File: src/rtl/prim_flop_nsync_filt.sv
// -----------------------------------------------------------------------------
// prim_flop_nsync_filt
//
// Multi-bit level synchroniser with a per-bit stability filter.
// Every bit passes through a Stages-deep flop chain into the destination
// clock domain. A per-bit counter then only lets q_o take a new synchronised
// value once that value has persisted for FiltCycles consecutive cycles.
// FiltCycles = 0 bypasses the filter and leaves a single retiming register.
//
// Optional feature macro: PRIM_SYNC_EDGE_EN
//   defined   : rise_o / fall_o are registered one-cycle pulses that are
//               coincident with the new q_o value.
//   undefined : rise_o / fall_o are tied to zero and no edge flops exist.
//               The ports stay present so instantiations do not change.
//
// Parameters:
//   Width       number of independent bit channels
//   Stages      synchroniser depth, 2..4
//   ResetValue  reset value of sync stages and q_o
//   FiltCycles  cycles a new value must persist, 0..255 (0 = bypass)
//
// Ports:
//   clk_i   destination clock
//   rst_ni  asynchronous active-low reset
//   d_i     asynchronous input bits
//   q_o     synchronised, filtered level
//   rise_o  one-cycle pulse when q_o[b] goes 0->1
//   fall_o  one-cycle pulse when q_o[b] goes 1->0
// -----------------------------------------------------------------------------
module prim_flop_nsync_filt #(
   parameter int unsigned     Width      = 16,
   parameter int unsigned     Stages     = 2,
   parameter logic [Width-1:0] ResetValue = '0,
   parameter int unsigned     FiltCycles = 4
) (
   input  logic             clk_i,
   input  logic             rst_ni,
   input  logic [Width-1:0] d_i,
   output logic [Width-1:0] q_o,
   output logic [Width-1:0] rise_o,
   output logic [Width-1:0] fall_o
);

   // Parameter legality checks at elaboration.
   if ((Stages < 2) || (Stages > 4)) begin : gen_stages_err
      $error("prim_flop_nsync_filt: Stages must be in 2..4");
   end

   if (FiltCycles > 255) begin : gen_filt_err
      $error("prim_flop_nsync_filt: FiltCycles must be in 0..255");
   end

   // ---------------------------------------------------------------------------
   // Synchroniser chain
   // ---------------------------------------------------------------------------
   logic [Width-1:0] sync_q [Stages];
   logic [Width-1:0] sync_last;

   // Stage 0 samples d_i directly; each later stage retimes the previous one.
   always_ff @(posedge clk_i or negedge rst_ni) begin
      if (!rst_ni) begin
         for (int unsigned i = 0; i < Stages; i++) begin
            sync_q[i] <= ResetValue;
         end
      end else begin
         sync_q[0] <= d_i;
         for (int unsigned i = 1; i < Stages; i++) begin
            sync_q[i] <= sync_q[i-1];
         end
      end
   end

   assign sync_last = sync_q[Stages-1];

   // ---------------------------------------------------------------------------
   // Stability filter / bypass register
   // ---------------------------------------------------------------------------
   logic [Width-1:0] q_d;
   logic [Width-1:0] q_q;

   if (FiltCycles == 0) begin : gen_bypass
      // No counters: q_o is simply one more register after the chain so that
      // the edge logic sees the same registered structure in both modes.
      always_comb begin
         q_d = sync_last;
      end
   end else begin : gen_filter
      localparam int unsigned CntW =
         ($clog2(FiltCycles + 1) > 1) ? $clog2(FiltCycles + 1) : 1;
      localparam logic [CntW-1:0] CntMax = CntW'(FiltCycles - 1);

      logic [CntW-1:0] cnt_d [Width];
      logic [CntW-1:0] cnt_q [Width];

      // Per-bit counter of consecutive mismatching cycles. Any agreement
      // clears it; reaching F-1 while still mismatching commits the value.
      // The counter never exceeds CntMax, so it cannot wrap.
      always_comb begin
         q_d = q_q;
         for (int unsigned b = 0; b < Width; b++) begin
            cnt_d[b] = '0;
            if (sync_last[b] != q_q[b]) begin
               if (cnt_q[b] == CntMax) begin
                  q_d[b] = sync_last[b];
               end else begin
                  cnt_d[b] = cnt_q[b] + CntW'(1);
               end
            end
         end
      end

      always_ff @(posedge clk_i or negedge rst_ni) begin
         if (!rst_ni) begin
            for (int unsigned b = 0; b < Width; b++) begin
               cnt_q[b] <= '0;
            end
         end else begin
            for (int unsigned b = 0; b < Width; b++) begin
               cnt_q[b] <= cnt_d[b];
            end
         end
      end
   end

   // Filtered output level register.
   always_ff @(posedge clk_i or negedge rst_ni) begin
      if (!rst_ni) begin
         q_q <= ResetValue;
      end else begin
         q_q <= q_d;
      end
   end

   assign q_o = q_q;

   // ---------------------------------------------------------------------------
   // Edge pulses
   // ---------------------------------------------------------------------------
`ifdef PRIM_SYNC_EDGE_EN
   logic [Width-1:0] rise_q;
   logic [Width-1:0] fall_q;

   // Pulses are captured on the same edge that updates q_q, so each pulse is
   // visible in exactly the cycle the new level first appears. A bit can only
   // move one way per edge, so rise and fall are mutually exclusive.
   always_ff @(posedge clk_i or negedge rst_ni) begin
      if (!rst_ni) begin
         rise_q <= '0;
         fall_q <= '0;
      end else begin
         rise_q <= q_d & ~q_q;
         fall_q <= ~q_d & q_q;
      end
   end

   assign rise_o = rise_q;
   assign fall_o = fall_q;
`else
   assign rise_o = '0;
   assign fall_o = '0;
`endif

endmodule

File: config.mk
export PLATFORM = asap7
export DESIGN_NAME = prim_flop_nsync_filt
export DESIGN_NICKNAME = d
export VERILOG_FILES = /design/src/rtl/prim_flop_nsync_filt.sv
export SDC_FILE = /design/constraint.sdc
export NUM_CORES = 1
export LEC_CHECK = 0
export ABC_AREA = 0
export BUFFER_PORTS_ARGS = -buffer_cell BUFx2_ASAP7_75t_R
export CORE_MARGIN = 1
export CORE_UTILIZATION = 55
export CORNER = BC
export CTS_BUF_LIST = BUFx2_ASAP7_75t_R BUFx4_ASAP7_75t_R BUFx8_ASAP7_75t_R
export CTS_CLUSTER_DIAMETER = 25
export CTS_CLUSTER_SIZE = 12
export DETAILED_ROUTE_END_ITERATION = 8
export GPL_TIMING_DRIVEN = 0
export PLACE_DENSITY = 0.79
export SLEW_MARGIN = 20
export SYNTH_ARGS = -nofsm -noshare
export SYNTH_HDL_FRONTEND = slang
export SYNTH_SLANG_ARGS = --single-unit
export TNS_END_PERCENT = 10
File: constraint.sdc
# times in ps, capacitances in fF
create_clock -name clk_i -period 116 [get_ports clk_i]
set_input_delay 5.8 -clock clk_i [delete_from_list [all_inputs] [get_ports clk_i]]
set_output_delay 5.8 -clock clk_i [all_outputs]
set_load 3 [all_outputs]
==> run_results.csv, run 1 <==
group,metric,value,unit
status,status,"finished with violations",
status,violations,"negative setup slack",
placed_design,dpl-instance-area,66.86,sq um
logic_synthesis,syn_area_per_cell,0.1763,sq um
die,rows,37,
routing,routed_wl,844,um
global_route,grt_start_max_net_pins,97,
routing,dr.pass1.iters,3,
global_route,grtUsageTotal,0.07694,
setup_path,reg2regPathDepth,3,
setup_path,worstSetupPathType,"flop to primary output",
setup_path,worstPathRequired,110,ps
sta,setup_violations,45,
final_layout,seqCellArea,36.39,sq um
final_layout,antenna_cells,0,
final_layout,syn_to_final_growth,34.87,%
sta,fin_crit,128.4,ps
final_layout,finalNetCount,612,
clock_network,cts_root_buf,"BUFx2",
power,power.density,53730,mW/mm^2
global_route,grt_pass1_vias,3513,
sta,clock_skew,4.250,ps
global_route,grt_overflow,0,
clock_network,cts.clk_slew.worst_paths,32,ps
sta,tightest_slew,108.3,ps
sta,slew_viol_final,0,
clock_network,cts_buffer_depth,2,
logic_synthesis,synth_warnings,1,
clock_network,clk_latency,50,ps
logic_synthesis,synthDominantCellAreaShare,0.6410,
setup_path,cp_max_fo,2,
hold_path,min_path_type,"input pin to asynchronous set/reset pin",
clock_network,htree_levels,3,
power,p_leak,35.56,nW
sta,rsz0062_at_grt,"yes",
final_layout,multiInputGateArea,15.86,sq um
placed_design,port_buffers,33,
placed_design,dpl.hpwl,525.4,um
routing,ant_nets,0,
die,ioPinCount,66,
clock_network,clock_sinks,96,
clock_network,tritoncts,"done",
routing,wl_m3,450,um
final_layout,design_area,76.57,sq um
final_layout,fillers,465,
clock_network,cts_buffers,9,
setup_path,worstPathArrival,123,ps
setup_path,crit-reg2reg-capture,"gen_filter.cnt_q[47]",
logic_synthesis,syn-cell-area,56.78,sq um
sta,finalCritPeriodShare,1.107,
final_layout,final_common_cell,"BUFx2",
setup_path,rr_startpoint,"q_o[0]",
final_layout,mostFrequentLayoutCells,"143 x BUFx2, 96 x DFFASRHQNx1, 96 x TIEHIx1",
routing,routed_via_density,5.126,
final_layout,drive_above_1_share,0.4391,
placed_design,dp_worst_setup_slack,2.978,ps
routing,drtIter0Drc,53,
sta,finalHoldViolCount,0,
power,vdd_drop_max,22.85,mV
die,core_area,100.9,sq um
logic_synthesis,synth_top_area_cell,"DFFASRHQNx1",
setup_path,end_kind,"primary output",
logic_synthesis,yosysUniqueCellTypes,12,
setup_path,rrSetupSlack,-8,ps
routing,wl_m2,281,um
routing,wire_per_inst,1.254,um
run,drv_cap,0,
die,floorplan.initialDensity,0.5628,
logic_synthesis,ys_ff_latch,96,
sta,relSlewSlack,0.6615,
placed_design,gp_congestion,0.5178,
routing,drc,0,
die,fp.dieH,12.16,um
sta,max_freq,7786,MHz
logic_synthesis,synthCells,322,
logic_synthesis,synth.top_cells.by_area,"DFFASRHQNx1 64%, XOR2x2 9.0%, AND2x2 4.9%",
routing,wl_m4,61,um
die,die_width,12.16,um
sta,worst_slack,-12.43,ps
die,dieArea,147.9,sq um
global_route,grt_pass1_wl,1.481,mm
logic_synthesis,yosysSeqAreaShare,0.6410,
setup_path,cp-start-kind,"flop",
routing,num_vias,3450,
[cells by family (layout without fill, tap and decap cells)]
| logic type | Yosys count | in the layout | synth area share |
|---|---|---|---|
| xor gates and xnor gates | 32 | 32 | 0.09040 |
| DFF | 96 | 96 | 0.6410 |
| buffers and inverters | 80 | 231 | 0.07807 |
| AOI/OAI and AO/OA | 32 | 32 | 0.06574 |
| other | 2 | 128 | 0.001541 |
| and+or+nand+nor | 80 | 80 | 0.1233 |
[critical path: stages, from the launching register on]
cell         delay [ps]
DFFASRHQNx1          48
INVx1                10
BUFx3                15
[synthesized netlist by cell type (all sizes together)]
cell type and n:
TIEHI 1, NOR2 16, NAND2 16, AND3 16, BUF 32, OA211 16, INV 48, XOR2 32
AOI21 16, TIELO 1, DFFASRHQN 96, AND2 32
[worst max-delay path by stage]
stage / to / startpoint / cells after the start / slack (ps)
after global placement: gen_filter.cnt_q[7] / rst_ni / 1 / -6
after CTS: q_o[7] / q_o[7] / 2 / -15
after detailed placement: gen_filter.cnt_q[41] / q_o[2] / 2 / 3
final: q_o[7] / q_o[7] / 2 / -12
after floorplan: gen_filter.cnt_q[2] / q_o[15] / 2 / 7
after global routing: q_o[7] / q_o[7] / 2 / -22
[metal layers]
layer / global-route usage / share of wire
M3: 0.1641 / 0.53
M6: 0 / 0
M5: 0.04141 / 0.060
M4: 0.02902 / 0.072
M7: 0 / 0
M2: 0.1450 / 0.33
[report_power, final]
part | leakage (nW) | switching (mW) | internal (mW)
combinational | 23.5 | 0.671 | 1.03
clock | 1.13 | 0.394 | 0.278
sequential | 10.9 | 0.282 | 1.46
[metrics by stage]
step | TNS, ps | hold slack, ps | total power [mW] | utilization | std cells
after floorplan | 0 | -11.10 | 2.947 | - | 448
after global placement | -196.2 | 6.852 | 3.170 | 0.6627 | 555
after detailed placement | 0 | 6.912 | 3.201 | 0.6628 | 555
after CTS | -298.8 | 6.237 | 4.114 | 0.7530 | 668
after global routing | -550.9 | 6.656 | 4.269 | 0.7591 | 673
final | -274.2 | 8.278 | 4.114 | 0.7591 | 673
[repair_timing]
| action | 4_1_cts | 5_1_grt |
|---|---|---|
| setup endpoints to repair | 19 | 65 |
| hold buffers | 81 | 4 |
| pin swaps | 0 | 1 |
| gates resized for setup | 16 | 0 |
| setup buffers | 16 | 0 |
| endpoints found under the hold margin | 45 | 47 |
[state kept, by name (all words and copies together) (netlist names)]
register and cells:
gen_filter.cnt_q 48, sync_last 16, sync_q 16, q_o 16
[area by class of cell]
type,instances,area share
Buffer,32,0.03046
Tap cell,74,0.02818
Tie cell,128,0.07311
Sequential cell,96,0.4752
Clock inverter,2,0.001714
Multi-Input combinational cell,144,0.2072
Inverter,48,0.02742
Clock buffer,14,0.01866
Timing Repair Buffer,135,0.1380
Power figures use the tool's default switching activity.
==> run 2, diff against run 1 <==
--- a/config.mk
+++ b/config.mk
@@ -15,6 +15,7 @@
 export CTS_CLUSTER_SIZE = 12
 export DETAILED_ROUTE_END_ITERATION = 8
 export GPL_TIMING_DRIVEN = 0
+export MAX_ROUTING_LAYER = M5
 export PLACE_DENSITY = 0.79
 export SLEW_MARGIN = 20
 export SYNTH_ARGS = -nofsm -noshare
==> run 2 against run 1 <==
Compared with the run above: the run still ends with negative setup slack unresolved; fmax shrank 0.81%; wire length grew 0.24%; core utilization grew 0.32 points; clock-buffer cell count is the same; via count is essentially flat; combinational power is essentially flat; final area grew 0.42%; critical path type unchanged.
==> run_results.csv, run 2 (synthesized netlist as in run 1, its figures left out) <==
group,metric,value,unit
status,status,"finished with violations",
status,violations,"negative setup slack",
sta,finalHoldViolCount,0,
setup_path,worstSetupPathType,"flop to primary output",
die,dieArea,147.9,sq um
global_route,grt_overflow,0,
power,power.density,53560,mW/mm^2
setup_path,end_kind,"primary output",
routing,wl_m2,289,um
final_layout,final_cells,674,
sta,clock_skew,4.349,ps
setup_path,cp-start-kind,"flop",
clock_network,tritoncts,"done",
routing,drtIter0Drc,78,
final_layout,drive_above_1_share,0.4400,
clock_network,cts_buffers,9,
routing,routed_wl,846,um
die,die_width,12.16,um
routing,routed_via_density,5.117,
clock_network,cts.clk_slew.worst_paths,32,ps
routing,wire_per_inst,1.255,um
global_route,grtUsageTotal,0.1005,
die,floorplan.initialDensity,0.5628,
setup_path,path_cells,"INVx1 -> BUFx3",
sta,worst_slack,-13.48,ps
sta,setup_violations,45,
sta,relSlewSlack,0.7485,
sta,tns,-281.8,ps
clock_network,htree_levels,3,
final_layout,antenna_cells,0,
clock_network,cts_root_buf,"BUFx2",
placed_design,dp_worst_setup_slack,2.964,ps
final_layout,largest_register,"gen_filter.cnt_q",
final_layout,final_util,0.7622,
routing,dr.pass1.iters,3,
routing,ant_nets,0,
power,p_leak,35.89,nW
routing,num_vias,3449,
routing,wl_m4,53,um
sta,slew_viol_final,0,
setup_path,critPathMaxStageDelay,48,ps
routing,wl_m3,457,um
placed_design,dpl.hpwl,525.4,um
run,drv_cap,0,
sta,rsz0062_at_grt,"yes",
global_route,grt_start_max_net_pins,97,
clock_network,clk_latency,50,ps
setup_path,path_depth,2,
final_layout,syn_to_final_growth,35.44,%
setup_path,reg2regPathDepth,3,
global_route,grt_pass1_wl,1.485,mm
setup_path,cp_max_fo,2,
setup_path,crit_family,"flip-flops",
die,fp.dieH,12.16,um
sta,fin_crit,129.5,ps
placed_design,port_buffers,33,
sta,tightest_slew,80.48,ps
setup_path,worstPathRequired,110,ps
final_layout,largest_reg_flops,48,
setup_path,path_buf_inv,2,
final_layout,mostFrequentLayoutCells,"143 x BUFx2, 96 x DFFASRHQNx1, 96 x TIEHIx1",
setup_path,crit_slowest_cell,"DFFASRHQNx1",
final_layout,fillers,460,
die,core_area,100.9,sq um
die,ioPinCount,66,
power,finalPower,4.119,mW
setup_path,worstPathArrival,124,ps
sta,max_freq,7723,MHz
sta,finalCritPeriodShare,1.116,
placed_design,dpl.cell_count,555,
power,vdd_drop_max,22.84,mV
hold_path,min_path_type,"input pin to asynchronous set/reset pin",
clock_network,cts_buffer_depth,2,
placed_design,gp_congestion,0.5629,
final_layout,finalNetCount,613,
global_route,grt_pass1_vias,3513,
final_layout,final_common_cell,"BUFx2",
clock_network,clock_sinks,96,
routing,drc,0,
die,rows,37,
## run 2: tightest hold or removal path, cell delays in order
cell and delay (ps):
BUFx2 10, BUFx2 12, BUFx2 11, BUFx2 12, BUFx3 15, BUFx16f 18
## run 2: repair_timing
item	CTS	global route
gates resized for setup	16	0
hold buffers	81	4
endpoints found under the setup margin	19	65
setup buffers	16	0
pin swaps	0	1
endpoints found under the hold margin	44	96
## run 2: path summary, 6_finish.rpt
kind	startpoint	end	slack (ps)
max	q_o[4]	q_o[4]	-13
min	rst_ni	gen_filter.cnt_q[35]	8
max reg2reg	q_o[0]	gen_filter.cnt_q[47]	-8
min reg2reg	sync_q[22]	sync_last[6]	28
max in group asynchronous	rst_ni	gen_filter.cnt_q[38]	70
min in group clk_i	d_i[8]	sync_q[24]	11
## run 2: per-layer routing
layer  track usage  part of all wire
M7               -                 0
M6               -                 0
M5         0.03696             0.053
M4         0.02956             0.063
M3          0.1639              0.54
M2          0.1481              0.34
## run 2: where the power goes
group / leakage, nW / switching (mW) / internal (mW)
Combinational: 23.9 / 0.671 / 1.03
Clock: 1.13 / 0.395 / 0.278
Sequential: 10.9 / 0.283 / 1.46
Total: 35.9 / 1.35 / 2.77
## run 2: area by class of cell
cell class              count  area (sq um)  area share
flip-flops and latches     96         36.39      0.4733
tie cells                 128         5.599     0.07281
well taps                  74         2.158     0.02806
clock buffers              14         1.429     0.01858
multi-input cells         144         15.86      0.2063
repair buffers            136         10.89      0.1416
inverters                  48         2.100     0.02730
clock inverters             2        0.1312    0.001706
plain buffers              32         2.333     0.03034
## run 2: per-stage QoR
step                      instance area (sq um)  hold slack, ps
after floorplan                           62.29          -11.10
after global placement                    66.85           6.857
after detailed placement                  66.86           6.917
after CTS                                 75.96           6.266
after global routing                      76.89           7.086
final                                     76.89           7.816
==> run 3, diff against run 2 <==
==> constraint.sdc (replaced) <==
# times in ps, capacitances in fF
create_clock -name clk_i -period 165 [get_ports clk_i]
set_input_delay 8.25 -clock clk_i [delete_from_list [all_inputs] [get_ports clk_i]]
set_output_delay 8.25 -clock clk_i [all_outputs]
set_load 3 [all_outputs]
==> run 3 against run 2 <==
Compared with the run above: the flow now finishes without violations; setup slack improved by 37 ps; clock power decreased by 30%; worst hold slack got worse by 1.7 ps; clock skew increased by 0.34 ps; die area unchanged; via count decreased by 1.3%; sequential power decreased by 27%; register-to-register slack improved by 55 ps; first-iteration DRC count decreased by 19%; final area decreased by 2.1%; largest power group unchanged; highest routed layer unchanged.
==> run_results.csv, run 3 (synthesized netlist as in run 1, its figures left out) <==
group,metric,value,unit
power,finalPower,2.752,mW
die,core_area,100.9,sq um
routing,wl_m4,51,um
clock_network,tritoncts,"done",
final_layout,mostFrequentLayoutCells,"159 x BUFx2, 96 x DFFASRHQNx1, 96 x TIEHIx1",
die,dieArea,147.9,sq um
routing,dr.pass1.iters,2,
setup_path,cp-start-kind,"flop",
power,seqPwrFrac,0.462,
setup_path,path_cells,"INVx1 -> BUFx2",
status,status,"complete, no violations",
sta,max_freq,7075,MHz
clock_network,cts_buffer_depth,2,
routing,routed_wl,827,um
clock_network,cts_resized,0,
final_layout,largest_reg_flops,48,
clock_network,cts_root_buf,"BUFx2",
final_layout,drive_above_1_share,0.4247,
sta,fin_hold_ws,6.118,ps
global_route,grt_pass1_wl,1.451,mm
setup_path,cp_max_fo,3,
sta,slew_viol_final,0,
routing,routed_via_density,5.175,
setup_path,crit_slowest_cell,"DFFASRHQNx1",
power,p_leak,34.50,nW
global_route,grt_start_max_net_pins,97,
sta,fin_crit,141.3,ps
setup_path,critPathMaxStageDelay,54,ps
setup_path,rr_startpoint,"q_o[0]",
final_layout,finalNetCount,597,
setup_path,worstPathArrival,133,ps
placed_design,port_buffers,33,
clock_network,cts.clk_slew.worst_paths,32,ps
run,drv_cap,0,
sta,rsz0062_at_grt,"no",
clock_network,cts_buffers,9,
setup_path,rrSetupSlack,47,ps
setup_path,end_kind,"primary output",
routing,drc,0,
routing,wl_m3,450,um
final_layout,syn_to_final_growth,32.56,%
setup_path,worstSetupPathType,"flop to primary output",
power,power.internal,1.830,mW
routing,wire_per_inst,1.257,um
sta,finalCritPeriodShare,0.8566,
die,floorplan.initialDensity,0.5628,
placed_design,dpl.cell_count,555,
die,fp.dieH,12.16,um
die,ioPinCount,66,
power,vdd_drop_max,15.42,mV
sta,setup_violations,0,
global_route,grt_pass1_vias,3450,
routing,drtIter0Drc,63,
power,p_sw,0.9219,mW
sta,tightest_slew,83.57,ps
final_layout,antenna_cells,0,
routing,ant_nets,0,
power,p_clk_frac,0.172,
die,rows,37,
clock_network,clk_latency,50,ps
hold_path,min_path_type,"input pin to asynchronous set/reset pin",
power,comb_power_share,0.366,
clock_network,cts_setup_buffers,0,
setup_path,worstPathRequired,157,ps
sta,relSlewSlack,0.7388,
clock_network,clock_sinks,96,
clock_network,htree_levels,3,
final_layout,final_cells,658,
sta,tns,0,ps
sta,clock_skew,4.685,ps
global_route,grt_overflow,0,
sta,finalHoldViolCount,0,
setup_path,crit-reg2reg-capture,"gen_filter.cnt_q[47]",
clock_network,cts_hold_buf,77,
global_route,grtUsageTotal,0.09842,
die,die_width,12.16,um
routing,num_vias,3405,
final_layout,largest_register,"gen_filter.cnt_q",
power,switching_share,0.3350,
setup_path,reg2regPathDepth,2,
final_layout,final_common_cell,"BUFx2",
placed_design,dpl.hpwl,525.4,um
routing,wl_m2,280,um
placed_design,gp_congestion,0.5629,
power,power.density,36570,mW/mm^2
-- run 3: cell type report --
cell class              count  area (sq um)
fillers                   470         25.62
clock buffers              14         1.429
well taps                  74         2.158
repair buffers            120         9.258
multi-input cells         144         15.86
clock inverters             2        0.1312
plain buffers              32         2.333
flip-flops and latches     96         36.39
tie cells                 128         5.599
inverters                  48         2.100
-- run 3: power groups by stage --
stage	Sequential [mW]	Clock, mW	Combinational [mW]
2_1_floorplan	1.27	0	0.801
3_3_place_gp	1.29	0	0.939
3_5_place_dp	1.30	0	0.951
4_1_cts	1.27	0.478	0.997
5_1_grt	1.29	0.508	1.06
6_report	1.27	0.473	1.01
-- run 3: routing by layer --
metal	global-route usage	up-vias	part of all wire
M1	-	1337	-
M2	0.1417	1865	0.34
M3	0.1659	149	0.54
M4	0.02311	54	0.062
M5	0.03863	0	0.053
M6	-	0	0
M7	-	-	0
-- run 3: how the worst max path moves through the flow --
stage,slack (ps),from,endpoint
floorplan,56,q_o[15],gen_filter.cnt_q[2]
global placement,41,rst_ni,gen_filter.cnt_q[7]
detailed placement,52,q_o[2],gen_filter.cnt_q[41]
CTS,21,q_o[9],q_o[9]
global route,14,q_o[7],q_o[7]
finish,24,q_o[12],q_o[12]
-- run 3: worst max-delay path: cells and delay by family (launching register included) --
family,cells,cell delay [ps]
DFF,1,54
buffers and inverters,2,29
-- run 3: through the flow --
step	setup WS (ps)	cell area, sq um	util
after floorplan	56.41	62.29	-
after global placement	40.59	66.85	0.6627
after detailed placement	51.96	66.86	0.6628
after CTS	21.16	74.04	0.7339
after global routing	13.92	75.26	0.7461
final	23.67	75.26	0.7461
